--- src/rtl/quantum_rr_arbiter_pkg.sv ---
// qrr_pkg: shared state encoding and counter width for quantum_rr_arbiter
package qrr_pkg;
  typedef enum logic {QRR_IDLE, QRR_SERVE} qrr_state_t;
  localparam int CNT_WIDTH = 16;
endpackage

--- src/rtl/quantum_rr_arbiter_if.sv ---
// quantum_rr_arbiter_if: request/quantum inputs and grant/status outputs of the arbiter
interface quantum_rr_arbiter_if #(parameter int NUM_REQS = 2, parameter int QWID = 3);
  import qrr_pkg::*;
  logic [NUM_REQS-1:0] reqs;
  logic [NUM_REQS*QWID-1:0] quantums;
  logic [NUM_REQS-1:0] gnt;
  logic [$clog2(NUM_REQS)-1:0] owner;
  logic busy;
  logic [CNT_WIDTH-1:0] gnt_cnt;
  modport master(output reqs, quantums, input gnt, owner, busy, gnt_cnt);
  modport slave(input reqs, quantums, output gnt, owner, busy, gnt_cnt);
endinterface

--- src/rtl/quantum_rr_arbiter_rr_pick.sv ---
// rr_pick: rotating priority encoder, first set request after start, wrapping back to start
module rr_pick #(parameter int N = 2, localparam int IW = $clog2(N)) (
  input  logic [N-1:0]  reqs,
  input  logic [IW-1:0] start,
  output logic [IW-1:0] pick,
  output logic          valid
);
  logic [IW-1:0] idx;
  always_comb begin
    pick = '0;
    idx = '0;
    valid = |reqs;
    for (int k = N; k >= 1; k--) begin
      idx = IW'((int'(start) + k) % N);
      if (reqs[idx]) pick = idx;
    end
  end
endmodule

--- src/rtl/quantum_rr_arbiter.sv ---
// quantum_rr_arbiter: round-robin arbiter granting each owner up to its quantum of consecutive pops
// Optional grant counter enabled by defining QRR_GNT_CNT_EN.
module quantum_rr_arbiter import qrr_pkg::*; #(
  parameter int NUM_REQS = 2,
  parameter int QWID = 3
) (
  input logic clk,
  input logic rst,
  quantum_rr_arbiter_if.slave bus
);
  localparam int IW = $clog2(NUM_REQS);
  qrr_state_t state, state_nx;
  logic [IW-1:0] owner, pick;
  logic [QWID-1:0] credit, q_sel, eff_q;
  logic [NUM_REQS-1:0] gnt;
  logic valid, grant_own;
  rr_pick #(.N(NUM_REQS)) u_pick (.reqs(bus.reqs), .start(owner), .pick(pick), .valid(valid));
  assign q_sel = bus.quantums[int'(pick)*QWID +: QWID];
  assign eff_q = q_sel == '0 ? QWID'(1) : q_sel;
  assign grant_own = state == QRR_SERVE && bus.reqs[owner];
  always_comb begin
    gnt = '0;
    if (rst && grant_own) gnt[owner] = 1'b1;
    else if (rst && valid) gnt[pick] = 1'b1;
    state_nx = grant_own ? (credit == QWID'(1) ? QRR_IDLE : QRR_SERVE)
             : (valid && eff_q != QWID'(1)) ? QRR_SERVE : QRR_IDLE;
  end
  // a dropped owner falls through to a fresh load, discarding its leftover credit
  always_ff @(posedge clk) begin
    if (!rst) begin
      state <= QRR_IDLE;
      owner <= IW'(NUM_REQS - 1);
      credit <= '0;
    end else begin
      state <= state_nx;
      if (grant_own) credit <= credit - 1'b1;
      else if (valid) begin
        owner <= pick;
        credit <= eff_q - 1'b1;
      end
    end
  end
  assign bus.gnt = gnt;
  assign bus.owner = owner;
  assign bus.busy = state == QRR_SERVE;
`ifdef QRR_GNT_CNT_EN
  logic [CNT_WIDTH-1:0] cnt;
  always_ff @(posedge clk) begin
    if (!rst) cnt <= '0;
    else if (|gnt && cnt != '1) cnt <= cnt + 1'b1;
  end
  assign bus.gnt_cnt = cnt;
`else
  assign bus.gnt_cnt = '0;
`endif
endmodule
--- src/flat_wrapper.sv ---
// flat-port wrapper written by rule: the top's interface ports become plain ports
module quantum_rr_arbiter_flat import qrr_pkg::*;
#(
  parameter int NUM_REQS = 2,
  parameter int QWID = 3
)
  (clk, rst, bus_reqs, bus_quantums, bus_gnt, bus_owner, bus_busy, bus_gnt_cnt);
  quantum_rr_arbiter_if #(.NUM_REQS(NUM_REQS), .QWID(QWID)) bus_i ();
  input logic clk;
  input logic rst;
  input wire logic [$bits(bus_i.reqs)-1:0] bus_reqs;
  input wire logic [$bits(bus_i.quantums)-1:0] bus_quantums;
  output wire logic [$bits(bus_i.gnt)-1:0] bus_gnt;
  output wire logic [$bits(bus_i.owner)-1:0] bus_owner;
  output wire logic [$bits(bus_i.busy)-1:0] bus_busy;
  output wire logic [$bits(bus_i.gnt_cnt)-1:0] bus_gnt_cnt;
  assign bus_i.reqs = bus_reqs;
  assign bus_i.quantums = bus_quantums;
  assign bus_gnt = bus_i.gnt;
  assign bus_owner = bus_i.owner;
  assign bus_busy = bus_i.busy;
  assign bus_gnt_cnt = bus_i.gnt_cnt;
  quantum_rr_arbiter #(.NUM_REQS(NUM_REQS), .QWID(QWID)) u_core (.clk(clk), .rst(rst), .bus(bus_i));
endmodule
--- config.mk ---
export PLATFORM = ihp-sg13g2
export DESIGN_NAME = quantum_rr_arbiter_flat
export DESIGN_NICKNAME = d
export VERILOG_FILES = /design/src/rtl/quantum_rr_arbiter_pkg.sv /design/src/rtl/quantum_rr_arbiter_if.sv /design/src/rtl/quantum_rr_arbiter_rr_pick.sv /design/src/rtl/quantum_rr_arbiter.sv /design/src/flat_wrapper.sv
export SDC_FILE = /design/constraint.sdc
export NUM_CORES = 1
export LEC_CHECK = 0
export BUFFER_PORTS_ARGS = -buffer_cell sg13g2_buf_2
export CAP_MARGIN = 30
export CORE_AREA = 25 25 88 91
export DETAILED_ROUTE_END_ITERATION = 10
export DIE_AREA = 0 0 113 116
export GPL_TIMING_DRIVEN = 1
export PLACE_DENSITY = 0.59
export SLEW_MARGIN = 20
export SYNTH_ARGS = -nofsm -noshare
export SYNTH_HDL_FRONTEND = slang
export SYNTH_SLANG_ARGS = --single-unit
--- constraint.sdc ---
create_clock -name clk -period 1.1 [get_ports clk]
set_clock_uncertainty 0.1 [all_clocks]
set_input_delay 0 -clock clk [delete_from_list [all_inputs] [get_ports clk]]
set_output_delay 0 -clock clk [all_outputs]
set_load 0.02 [all_outputs]
# ---- After elaboration in Yosys (flattened, before gate mapping)
# Cells that the tools add are included.
dict set report word_totals {
  reg_bits 5
  inputBits 10
  output_inout_bits 20
  wordCells 48
}
dict set report classes {
  add_sub_neg 4
  n_mul 1
  magnitude_cmp 6
  eq_ne 2
  n_shift 1
  mux 20
  bitwise_logic 1
  reduce_logical 10
}
# cell n
set op_table {}
lappend op_table {{$shiftx A6 B32 Y3} 1}
lappend op_table {{$mux W1} 13}
lappend op_table {{$mux W3} 3}
lappend op_table {{$lt A1 B2 Y1 const B} 4}
lappend op_table {{$logic_and A1 B1 Y1} 6}
lappend op_table {{$sub A3 B1 Y3 const B} 2}
lappend op_table {{$mux W2} 2}
lappend op_table {{$eq A3 B1 Y1 const B} 1}
lappend op_table {{$logic_not A3 Y1} 1}
lappend op_table {{$mul A1 B2 Y3 const B} 1}
lappend op_table {{$ne A3 B1 Y1 const B} 1}
lappend op_table {{$add A1 B1 Y1 const B} 2}
lappend op_table {{$demux W1 S1} 2}
lappend op_table {{$ge A1 B1 Y1 const B} 2}
lappend op_table {{$reduce_and A2 Y1} 1}
lappend op_table {{$reduce_bool A2 Y1} 1}
lappend op_table {{$reduce_or A2 Y1} 1}
lappend op_table {{$not A1 Y1} 1}

# ---- Logic depth before layout (Yosys ltp)
# Gate-level depths: netlist of run 1.
dict set report logic_depth {
  ltp_word 13
  mapped_depth 6
  ltp_nobuf 5
}

# ---- Hierarchy
# From an unflattened synthesis of run 1, not the netlist that was laid out.
dict set report unflattened {
  cells_unflattened 67
  area_unflattened_um2 814.6
}
# mod n_inst cells_each area_each_um2 seq_area_each_um2
set by_module_without_submodules {}
lappend by_module_without_submodules {quantum_rr_arbiter 1 64 791.0 244.9}
lappend by_module_without_submodules {rr_pick 1 3 23.6 0.0}

# ---- Least setup slack after synthesis of run 1
# No wires, ideal clock.
dict set report synth_path {
  kind {flip-flop to flip-flop}
  startpoint {register u_core.owner, in the netlist u_core.bus.owner}
  endpoint {register u_core.credit[1]}
  arrival_ns 0.810
  t_required_ns 0.862
  slack_ns 0.052
  path_stages_with_launch 7
  n_path_buf 1
  synth_period_minus_slack_ns 1.048
  cell_sequence {dfrbpq_1 buf_8 mux2_1 and2_2 a21oi_2 nor2_1 nor4_1}
}
dict set report synth_between {
  elab_chain_len 12
  word_cells_on_any_way 19
}
# element line_no
set synth_lines {}
lappend synth_lines {{start, declared} quantum_rr_arbiter.sv:13} ;# logic [IW-1:0] owner, pick;
lappend synth_lines {{start signal, assigned} quantum_rr_arbiter.sv:32} ;# owner <= IW'(NUM_REQS - 1);
lappend synth_lines {{start signal, assigned} quantum_rr_arbiter.sv:38} ;# owner <= pick;
lappend synth_lines {{$add A1 B1 Y1} quantum_rr_arbiter_rr_pick.sv:14} ;# idx = IW'((int'(start) + k) % N);
lappend synth_lines {{$mux W1 (not written as such) (2 in a row)} quantum_rr_arbiter_rr_pick.sv:15} ;# if (reqs[idx]) pick = idx;
lappend synth_lines {{$mux W1 (2 in a row)} quantum_rr_arbiter_rr_pick.sv:15}
lappend synth_lines {{$mul A1 B2 Y3} quantum_rr_arbiter.sv:18} ;# assign q_sel = bus.quantums[int'(pick)*QWID +: QWID];
lappend synth_lines {{$shiftx A6 B32 Y3} quantum_rr_arbiter.sv:18}
lappend synth_lines {{$logic_not A3 Y1} quantum_rr_arbiter.sv:19} ;# assign eff_q = q_sel == '0 ? QWID'(1) : q_sel;
lappend synth_lines {{$mux W3} quantum_rr_arbiter.sv:19}
lappend synth_lines {{$sub A3 B1 Y3} quantum_rr_arbiter.sv:39} ;# credit <= eff_q - 1'b1;
lappend synth_lines {{$mux W3} quantum_rr_arbiter.sv:37} ;# else if (valid) begin
lappend synth_lines {{$mux W3} quantum_rr_arbiter.sv:36} ;# if (grant_own) credit <= credit - 1'b1;
lappend synth_lines {{end signal, assigned} quantum_rr_arbiter.sv:36}
lappend synth_lines {{end signal, assigned} quantum_rr_arbiter.sv:39}
lappend synth_lines {{end, declared} quantum_rr_arbiter.sv:14} ;# logic [QWID-1:0] credit, q_sel, eff_q;
# Several ways; a longest one is shown, not always the timed one. The select of a mux whose other input is x is not followed.
# A chain may end at the register's enable or synchronous reset.

# ---- Worst setup path after layout of run 1
dict set report layout_path {
  startpoint {register u_core.owner, in the netlist u_core.bus.owner}
  endpoint {register u_core.state, in the netlist u_core.bus.busy}
}
dict set report layout_between {
  elab_chain_len 13
  word_cells_on_any_way 19
}
# element line_no
set layout_lines {}
lappend layout_lines {{$add A1 B1 Y1} quantum_rr_arbiter_rr_pick.sv:14}
lappend layout_lines {{$mux W1 (not written as such) (2 in a row)} quantum_rr_arbiter_rr_pick.sv:15}
lappend layout_lines {{$mux W1 (2 in a row)} quantum_rr_arbiter_rr_pick.sv:15}
lappend layout_lines {{$mul A1 B2 Y3} quantum_rr_arbiter.sv:18}
lappend layout_lines {{$shiftx A6 B32 Y3} quantum_rr_arbiter.sv:18}
lappend layout_lines {{$logic_not A3 Y1} quantum_rr_arbiter.sv:19}
lappend layout_lines {{$mux W3} quantum_rr_arbiter.sv:19}
lappend layout_lines {{$ne A3 B1 Y1} quantum_rr_arbiter.sv:26} ;# : (valid && eff_q != QWID'(1)) ? QRR_SERVE : QRR_IDLE;
lappend layout_lines {{$logic_and A1 B1 Y1} quantum_rr_arbiter.sv:26}
lappend layout_lines {{$mux W1} quantum_rr_arbiter.sv:26}
lappend layout_lines {{$mux W1 (*)} quantum_rr_arbiter.sv:25} ;# state_nx = grant_own ? (credit == QWID'(1) ? QRR_IDLE : QRR_SERVE)
lappend layout_lines {{end signal, assigned} quantum_rr_arbiter.sv:35} ;# state <= state_nx;
lappend layout_lines {{end, declared} quantum_rr_arbiter.sv:12} ;# qrr_state_t state, state_nx;
# Every way passes the cells marked *; elsewhere a longest branch is shown, timed or not. The select of a mux whose other input is x is not followed.

==> results by group, run 1 <==
Run status
  • Status: finished, final reports clean

Detailed routing
  • Detailed Route WL: 2440 microns
  • DRT Metal2 WL: 1260 microns
  • Vias per cell: 5.17
  • Routed wl Metal3: 1140 microns
  • DR WL/cell: 22.0 microns
  • Antenna-violating nets left: 0
  • Drt pass-1 iters: 4
  • Via count: 574
  • Detailed-route DRC error count: 0
  • DRT iter0 DRCs: 62
  • Metal4 WL: 36 microns

Critical path
  • CP startpoint kind: flip-flop
  • Worst path cell trace: a21oi_2 -> mux2_1 -> o21ai_1 -> and3_1
  • CP max-delay cell: dfrbpq_1
  • Setup CP Type: flip-flop to flip-flop
  • Worst path max stage delay: 0.21 ns
  • Worst EP arrival: 0.94 ns
  • Crit end category: flip-flop
  • Critical path fanouts, max: 5
  • Crit path required time: 1.03 ns
  • Crit path max-delay family: compound AO/OA/AOI/OAI gates
  • Bufs and invs on worst path: 0

STA
  • Max-fanout violation count: 0
  • Period utilization: 0.916
  • Slew margin rel.: 0.940
  • Hold Vio Cnt, Final: 0
  • Worst-margin pin slew: 0.149 ns
  • Fmax: 993 MHz
  • TNS Setup: 0 ns
  • # setup viols final: 0
  • Max Slew Vio Count: 0
  • Fin crit period: 1.01 ns
  • RSZ-0062 raised after global routing: no
  • Fin worst setup slack: 0.0929 ns

Global route
  • Pin count of the biggest net entering global routing: 9
  • Global route total overflow: 0
  • Metal4 global-route usage: 0
  • Gr busiest metal: Metal2
  • Routing usage on Metal3: 0.0442
  • First-pass GRT wire length: 3690 microns
  • Vias in the first global route: 566
  • Initial antenna violation count: 0
  • Gr usage total: 0.0265
  • Metal2 Track Usage GR: 0.0633

Floorplan
  • IO Pins: 30
  • Row Count: 17
  • CORE AREA: 0.00401 sq mm
  • Die width: 113 microns
  • Die height: 116 microns
  • Die area: 0.0131 sq mm
  • Tapcell count: 0
  • Initial Util: 0.267

Cells and area
  • Final Instance Count excl. Fillers: 111
  • Diode count: 0
  • Share of cells above drive strength 1: 0.216
  • NumNets Final: 122
  • Synthesis-to-layout area growth: 12.0%

Synth
  • Mux cell area share after synthesis: 0.0525
  • Post-synthesis xor/xnor area fraction: 0.0135
  • Cell count after synthesis: 90
  • Synthesis Warnings: 1
  • Ys flop type: dfrbpq_1
  • Cell with the most instances after synthesis: buf_1
  • Cell variety after synth: 29
  • Post-synth top area share: 0.228
  • #FFs+latches synth: 5
  • Largest cells by area after synthesis: dfrbpq_1 (23%), buf_1 (11%), nor2_1 (8.8%), o21ai_1 (6.8%), nand2_1 (5.4%)
  • Largest family of logic cells by synthesized area: simple AND/OR/NAND/NOR gates
  • Largest area contributor in the netlist: dfrbpq_1
  • Post-synth top cells: buf_1 (16), nor2_1 (13), nand2_1 (8), o21ai_1 (8), a21oi_1 (6)
  • Post-synthesis share of cell area spent on and, or, nand and nor gates: 0.291
  • Seq/Total Area, Yosys: 0.228
  • Compound-Gate Fraction of Synth Area: 0.186
  • Post-Syn Area: 0.00107 sq mm
  • Average size of a mapped cell: 11.9 sq um

Placement
  • Cells after DPL: 106
  • Pre-CTS WS: 0.116 ns
  • Placer Congestion: 0.518
  • Hpwl dp: 2100 microns
  • Port Buffers: 13

Power and ir drop
  • Pwr dens: 452 mW/mm^2
  • VDD IR max: 1.78 mV
  • Power, Total: 0.542 mW
  • P_leak: 176 nW

CTS
  • Insertion delay to the later sink of the worst-skew pair: 0.14 ns
  • H-tree depth: 1
  • Worst-path clk slew: 0.04 ns
  • CTS tree: built
  • CTS Buf Count: 3
  • Root Driver: buf_2
  • CTS Sinks: 5
  • Clock buffer depth: 2

Min path
  • Worst hold path type: input pin to flip-flop

Job
  • Total of max-cap violations: 0
-- tightest hold or removal path: stages --
cell	delay (ns)
buf_2	0.09
a21oi_1	0.08
o21ai_1	0.06
-- placed cells by master, fill, tap and decap left out, types with 3 or more instances in the layout --
cell type,n
nand2_1,8
tielo,16
a21oi_1,6
buf_1,3
o21ai_1,8
a21oi_2,3
inv_1,5
dfrbpq_1,4
tiehi,5
nor2_1,13
buf_2,17
-- logic make-up (layout without fill, tap and decap cells) --
logic type                after synthesis  in the layout
xor gates and xnor gates                1              1
and+or+nand+nor                        36             36
DFF                                     5              5
other                                   2             21
AOI/OAI and AO/OA                      19             19
buffers and inverters                  24             26
muxes                                   3              3
-- stage by stage --
step | hold slack (ns) | util | instance area, sq um
2_1_floorplan | -0.0346 | - | 1210
3_3_place_gp | 0.0726 | 0.286 | 1150
3_5_place_dp | 0.0721 | 0.286 | 1150
4_1_cts | 0.0351 | 0.299 | 1200
5_1_grt | 0.0458 | 0.300 | 1200
6_report | 0.0266 | 0.300 | 1200
-- per-layer routing --
metal	vias to the layer above	share of wire
Metal5	-	0
Metal4	0	0.015
Metal3	12	0.47
Metal2	252	0.52
Metal1	310	-
-- path summary, 6_finish.rpt --
check | from | to | slack, ns | cells after the start
worst min-delay path | bus_reqs[1] | u_core.bus.owner | 0.03 | 3
worst max-delay path | u_core.bus.owner | u_core.bus.busy | 0.09 | 4
worst max register to register | u_core.bus.owner | u_core.bus.busy | 0.09 | 4
worst min register to register | u_core.credit[1] | u_core.credit[1] | 0.26 | 2
-- what timing repair did --
| action | in CTS | in global routing |
|---|---|---|
| endpoints found under the hold margin | 4 | 0 |
| endpoints found under the setup margin | 0 | 1 |
| hold buffers | 1 | 0 |
| setup buffers | 0 | 0 |
| gates resized for setup | 0 | 2 |
-- where the power goes --
part / internal, mW / switching [mW] / total [mW]
logic: 0.0593 / 0.0941 / 0.153
registers: 0.266 / 0.0157 / 0.281
clock network: 0.0563 / 0.0513 / 0.108
total: 0.381 / 0.161 / 0.542
-- flip-flops by register name, summed over array words and instances (netlist names) --
name / count
u_core.credit: 3
u_core.bus.busy: 1
u_core.bus.owner: 1
-- area by class of cell --
type | instances | area, sq um
clock inverters | 1 | 5.44
multi-input cells | 59 | 582
repair buffers | 18 | 165
tie cells | 21 | 152
flip-flops and latches | 5 | 247
fillers | 288 | 2810
clock buffers | 3 | 27.2
inverters | 4 | 21.8
Power figures use the tool's default switching activity.
==> inputs of run 2 (changes only) <==
--- a/config.mk
+++ b/config.mk
@@ -11,6 +11,7 @@
 export DETAILED_ROUTE_END_ITERATION = 10
 export DIE_AREA = 0 0 113 116
 export GPL_TIMING_DRIVEN = 1
+export HOLD_SLACK_MARGIN = 0.05
 export PLACE_DENSITY = 0.59
 export SLEW_MARGIN = 20
 export SYNTH_ARGS = -nofsm -noshare
==> run 2 against run 1 <==
  * Die area stayed put
  * Combinational power is essentially flat
  * Worst setup slack improved by 0.0020 ns
  * Flip-flop and latch count unchanged
  * Clock power hardly changed
  * Sequential power about the same
  * Sequential share of layout area decreased by 0.28 points
  * First-iteration DRC count increased by 4.8%
  * Largest cell class unchanged
==> results by group, run 2 (synthesis results as in run 1) <==
Floorplan
  • IO Pins: 30
  • Tapcell count: 0
  • Die height: 116 microns
  • CORE AREA: 0.00401 sq mm
  • Die area: 0.0131 sq mm
  • Die width: 113 microns
  • Initial Util: 0.267
  • Row Count: 17

Power and ir drop
  • VDD IR max: 1.77 mV
  • P_leak: 176 nW
  • Pwr dens: 446 mW/mm^2

CTS
  • Post-CTS setup buffers: 0
  • Worst-path clk slew: 0.04 ns
  • H-tree depth: 1
  • CTS tree: built
  • CTS Sinks: 5
  • Root Driver: buf_2
  • Clock buffer depth: 2
  • Insertion delay to the later sink of the worst-skew pair: 0.14 ns
  • CTS Buf Count: 3

Placement
  • Placer Congestion: 0.518
  • Hpwl dp: 2100 microns
  • Port Buffers: 13
  • Pre-CTS WS: 0.116 ns

Detailed routing
  • Vias per cell: 5.24
  • Drt pass-1 iters: 4
  • DR WL/cell: 22.0 microns
  • DRT iter0 DRCs: 65
  • Detailed Route WL: 2460 microns
  • Via count: 587
  • Detailed-route DRC error count: 0
  • Antenna-violating nets left: 0

Global route
  • Gr busiest metal: Metal2
  • Global route total overflow: 0
  • Metal4 global-route usage: 0
  • Initial antenna violation count: 0
  • Routing usage on Metal3: 0.0448
  • Vias in the first global route: 575
  • Pin count of the biggest net entering global routing: 9
  • Gr usage total: 0.0268
  • Metal2 Track Usage GR: 0.0640
  • First-pass GRT wire length: 3720 microns

Cells and area
  • Multi-input logic area: 582 sq um
  • NumNets Final: 123
  • Most frequent cells in the layout: buf_2 (17), tielo (16), nor2_1 (13)
  • Diode count: 0
  • Reg with most FFs: u_core.credit
  • Most common cell after layout, fill and taps aside: buf_2
  • Max reg flops: 3
  • Synthesis-to-layout area growth: 13.5%
  • Area occupied by registers: 247 sq um
  • Fill cells: 286
  • Share of cells above drive strength 1: 0.214

Critical path
  • Worst r2r dst: u_core.bus.busy
  • R2r setup slk: 0.09 ns
  • CP startpoint kind: flip-flop
  • Worst path max stage delay: 0.21 ns
  • Critical path fanouts, max: 5
  • Worst setup path endpoint: u_core.bus.busy
  • Crit end category: flip-flop
  • CP max-delay cell: dfrbpq_1
  • Crit path launch: u_core.bus.owner
  • Crit path required time: 1.03 ns
  • Critical R2R Launch: u_core.bus.owner
  • Setup CP Type: flip-flop to flip-flop
  • FF-to-FF path depth: 4
  • Worst EP arrival: 0.94 ns
  • Worst path cell trace: a21oi_2 -> mux2_1 -> o21ai_1 -> and3_1

STA
  • Max Slew Vio Count: 0
  • Worst-margin pin slew: 0.149 ns
  • TNS Setup: 0 ns
  • Fmax: 995 MHz
  • Slew margin rel.: 0.940
  • Max-fanout violation count: 0
  • Fin worst setup slack: 0.0949 ns
  • Worst hold-check slack: 0.0664 ns
  • # setup viols final: 0
  • Hold Vio Cnt, Final: 0
  • Fin crit period: 1.01 ns
  • RSZ-0062 raised after global routing: no
  • Period utilization: 0.914

Min path
  • Worst Hold Path Cells: 4
  • Worst hold path type: input pin to flip-flop

Run status
  • Status: finished, final reports clean

Job
  • Total of max-cap violations: 0
run 2: changes by cell type in the layout (fill, tap and decap cells not counted), sizes merged:
cell and change:
dlygate4sd3 +1
run 2: metrics by stage:
| stage | cell area (sq um) | power (mW) | utilization | instances |
|---|---|---|---|---|
| global route | 1220 | 0.581 | 0.304 | 112 |
| CTS | 1210 | 0.543 | 0.303 | 112 |
| detailed placement | 1150 | 0.429 | 0.286 | 106 |
| global placement | 1150 | 0.427 | 0.286 | 106 |
| floorplan | 1210 | 0.412 | - | 109 |
| finish | 1220 | 0.543 | 0.304 | 112 |
run 2: area by class of cell:
cell class,instances,area share
inverters,4,0.0179
multi-input cells,59,0.478
flip-flops and latches,5,0.203
clock buffers,3,0.0224
tie cells,21,0.125
clock inverters,1,0.00447
repair buffers,19,0.149
run 2: how the worst min path moves through the flow:
stage,startpoint,endpoint,slack (ns)
CTS,bus_reqs[0],u_core.bus.owner,0.07
finish,bus_reqs[0],u_core.bus.owner,0.07
global route,bus_reqs[0],u_core.bus.owner,0.1
global placement,rst,u_core.bus.owner,0.07
detailed placement,rst,u_core.bus.owner,0.07
floorplan,rst,u_core.bus.owner,-0.03
run 2: report_power, final:
group	switching (mW)	internal [mW]	total [mW]
clock	0.0502	0.0563	0.107
combinational	0.0941	0.0612	0.155
sequential	0.0157	0.266	0.281
run 2: critical path: cells and delay by family, from the launching register on:
| kind | cells | cell delay (ns) |
|---|---|---|
| AO/OA/AOI/OAI | 2 | 0.25 |
| flip-flops | 1 | 0.21 |
| AND/OR/NAND/NOR | 1 | 0.14 |
| multiplexers | 1 | 0.20 |
run 2: layer usage:
layer | wire (microns) | part of all wire | up-vias
Metal5 | 0 | 0 | -
Metal3 | 1160 | 0.47 | 24
Metal2 | 1180 | 0.48 | 251
Metal1 | - | - | 312
Metal4 | 120 | 0.049 | 0
run 2: repair_timing:
action / in CTS / in global routing
setup endpoints to repair: 0 / 1
endpoints found under the hold margin: 5 / 0
resized for setup: 0 / 2
hold buffers: 2 / 0
==> inputs of run 3 (changes only) <==
--- a/config.mk
+++ b/config.mk
@@ -12,7 +12,7 @@
 export DIE_AREA = 0 0 113 116
 export GPL_TIMING_DRIVEN = 1
 export HOLD_SLACK_MARGIN = 0.05
-export PLACE_DENSITY = 0.59
+export PLACE_DENSITY = 0.61
 export SLEW_MARGIN = 20
 export SYNTH_ARGS = -nofsm -noshare
 export SYNTH_HDL_FRONTEND = slang
==> constraint.sdc (replaced) <==
create_clock -name clk -period 0.9 [get_ports clk]
set_clock_uncertainty 0.1 [all_clocks]
set_input_delay 0 -clock clk [delete_from_list [all_inputs] [get_ports clk]]
set_output_delay 0 -clock clk [all_outputs]
set_load 0.02 [all_outputs]
==> run 3 against run 2 <==
  * Global-route usage is 0.063 points higher
  * The flow now finishes with violations (setup timing)
  * Critical path depth grew 1
  * Worst setup slack worse by 0.17 ns
  * Sequential share of layout area decreased by 1.8 points
  * Wire length increased by 8.4%
  * Critical endpoint is now u_core.credit[1]
  * Fmax up 3.1%
  * Register-to-register slack worse by 0.17 ns
  * Largest cell class unchanged
  * Die area unchanged
  * Critical path type unchanged
==> results by group, run 3 (synthesis results as in run 1) <==
Run status
  • Status: complete, but fails checks
  • Violated checks: setup timing

Cells and area
  • Share of cells above drive strength 1: 0.264
  • Most frequent cells in the layout: buf_2 (17), tielo (16), nor2_1 (12)
  • Multi-input logic area: 621 sq um
  • Max reg flops: 3
  • Area occupied by registers: 249 sq um
  • Util after Layout: 0.336
  • Fill cells: 282
  • Diode count: 0
  • Most common cell after layout, fill and taps aside: buf_2
  • Synthesis-to-layout area growth: 25.5%
  • Final Instance Count excl. Fillers: 121
  • NumNets Final: 132
  • Reg with most FFs: u_core.credit

STA
  • RSZ-0062 raised after global routing: yes
  • # setup viols final: 6
  • Max Slew Vio Count: 0
  • Fin worst setup slack: -0.0748 ns
  • Fin crit period: 0.975 ns
  • TNS Setup: -0.250 ns
  • Hold Vio Cnt, Final: 0
  • Period utilization: 1.08
  • Slew margin rel.: 0.945
  • Max-fanout violation count: 0
  • Fmax: 1030 MHz
  • Worst-margin pin slew: 0.138 ns

CTS
  • CTS Buf Count: 3
  • Root Driver: buf_2
  • Insertion delay to the later sink of the worst-skew pair: 0.15 ns
  • Clock buffer depth: 2
  • CTS tree: built
  • Worst-path clk slew: 0.04 ns
  • H-tree depth: 1
  • CTS Sinks: 5

Critical path
  • Setup CP Type: flip-flop to flip-flop
  • Critical path depth: 5
  • Worst path cell trace: mux2_1 -> and2_2 -> a21oi_2 -> nor2_2 -> nor4_2
  • Critical R2R Launch: u_core.bus.owner
  • Crit path max-delay family: simple AND/OR/NAND/NOR gates
  • Critical path fanouts, max: 4
  • Crit path required time: 0.81 ns
  • CP max-delay cell: dfrbpq_2
  • Crit end category: flip-flop
  • Worst EP arrival: 0.88 ns
  • FF-to-FF path depth: 5
  • CP startpoint kind: flip-flop
  • Worst path max stage delay: 0.22 ns
  • Bufs and invs on worst path: 0
  • Worst r2r dst: u_core.credit[1]
  • R2r setup slk: -0.07 ns

Global route
  • Initial antenna violation count: 0
  • First-pass GRT wire length: 3840 microns
  • Pin count of the biggest net entering global routing: 8
  • Vias in the first global route: 619
  • Gr usage total: 0.0274
  • Global route total overflow: 0

Floorplan
  • IO Pins: 30
  • Die height: 116 microns
  • Die width: 113 microns
  • Tapcell count: 0
  • Row Count: 17
  • Initial Util: 0.267
  • Die area: 0.0131 sq mm
  • CORE AREA: 0.00401 sq mm

Detailed routing
  • Via count: 596
  • Antenna-violating nets left: 0
  • Vias per cell: 4.93
  • Detailed-route DRC error count: 0
  • DRT iter0 DRCs: 34
  • Detailed Route WL: 2670 microns
  • DR WL/cell: 22.0 microns
  • Drt pass-1 iters: 4

Min path
  • Beginning of the worst hold path: bus_quantums[2]
  • Worst hold path type: input pin to flip-flop
  • Hold EP: u_core.credit[2]
  • Worst Hold Path Cells: 5

Placement
  • Placer Congestion: 0.524
  • Hpwl dp: 2210 microns
  • Cells after DPL: 111
  • Port Buffers: 13

Power and ir drop
  • P_leak: 170 nW
  • Power, Total: 0.701 mW
  • Pwr dens: 521 mW/mm^2
  • VDD IR max: 2.82 mV

Job
  • Total of max-cap violations: 0
## run 3: cell count changes in the layout (fill, tap and decap cells not counted), sizes merged
| cell | previous run | this run |
|---|---|---|
| buf | 20 | 30 |
| dlygate4sd3 | 2 | 1 |
## run 3: through the flow
| stage | worst slack (ns) | instance area, sq um | hold WS, ns |
|---|---|---|---|
| after floorplan | -0.100 | 1230 | -0.0346 |
| after global placement | -0.0596 | 1190 | 0.0838 |
| after detailed placement | -0.0667 | 1190 | 0.0844 |
| after CTS | -0.0671 | 1260 | 0.107 |
| after global routing | -0.121 | 1350 | 0.148 |
| final | -0.0748 | 1350 | 0.124 |
## run 3: worst max-delay path by stage
stage	slack, ns	end	startpoint
2_1_floorplan	-0.10	u_core.credit[1]	u_core.bus.owner
3_3_place_gp	-0.06	u_core.credit[1]	u_core.bus.owner
3_5_place_dp	-0.07	u_core.credit[1]	u_core.bus.owner
4_1_cts	-0.07	u_core.credit[0]	u_core.bus.owner
5_1_grt	-0.12	u_core.credit[0]	u_core.bus.owner
6_report	-0.07	u_core.credit[1]	u_core.bus.owner
## run 3: repair_timing
item	4_1_cts	5_1_grt
setup buffers	1	4
resized for setup	3	7
hold endpoints to repair	5	0
gates cloned	0	0
hold buffers	1	0
setup endpoints to repair	7	7
pin swaps	2	7
## run 3: cell type report
cell class                      instances  share of cell area
Multi-Input combinational cell         59               0.461
Timing Repair Buffer                   28               0.201
Sequential cell                         5               0.185
Tie cell                               21               0.113
Clock buffer                            3              0.0202
Inverter                                4              0.0162
Clock inverter                          1             0.00404
## run 3: metal layers
| layer | up-vias | wire [microns] | track usage |
|---|---|---|---|
| Metal1 | 334 | - | - |
| Metal2 | 257 | 1290 | 0.0594 |
| Metal3 | 5 | 1320 | 0.0507 |
| Metal4 | 0 | 46 | 0 |
| Metal5 | - | 0 | 0 |
## run 3: tightest hold or removal path, delay by kind of cell
kind / cells / cell delay (ns)
AO/OA/AOI/OAI: 2 / 0.19
buffers and inverters: 1 / 0.07
AND/OR/NAND/NOR: 2 / 0.08
## run 3: power by group
part	internal, mW	switching (mW)
sequential	0.326	0.0147
clock	0.0688	0.0620
combinational	0.0971	0.133
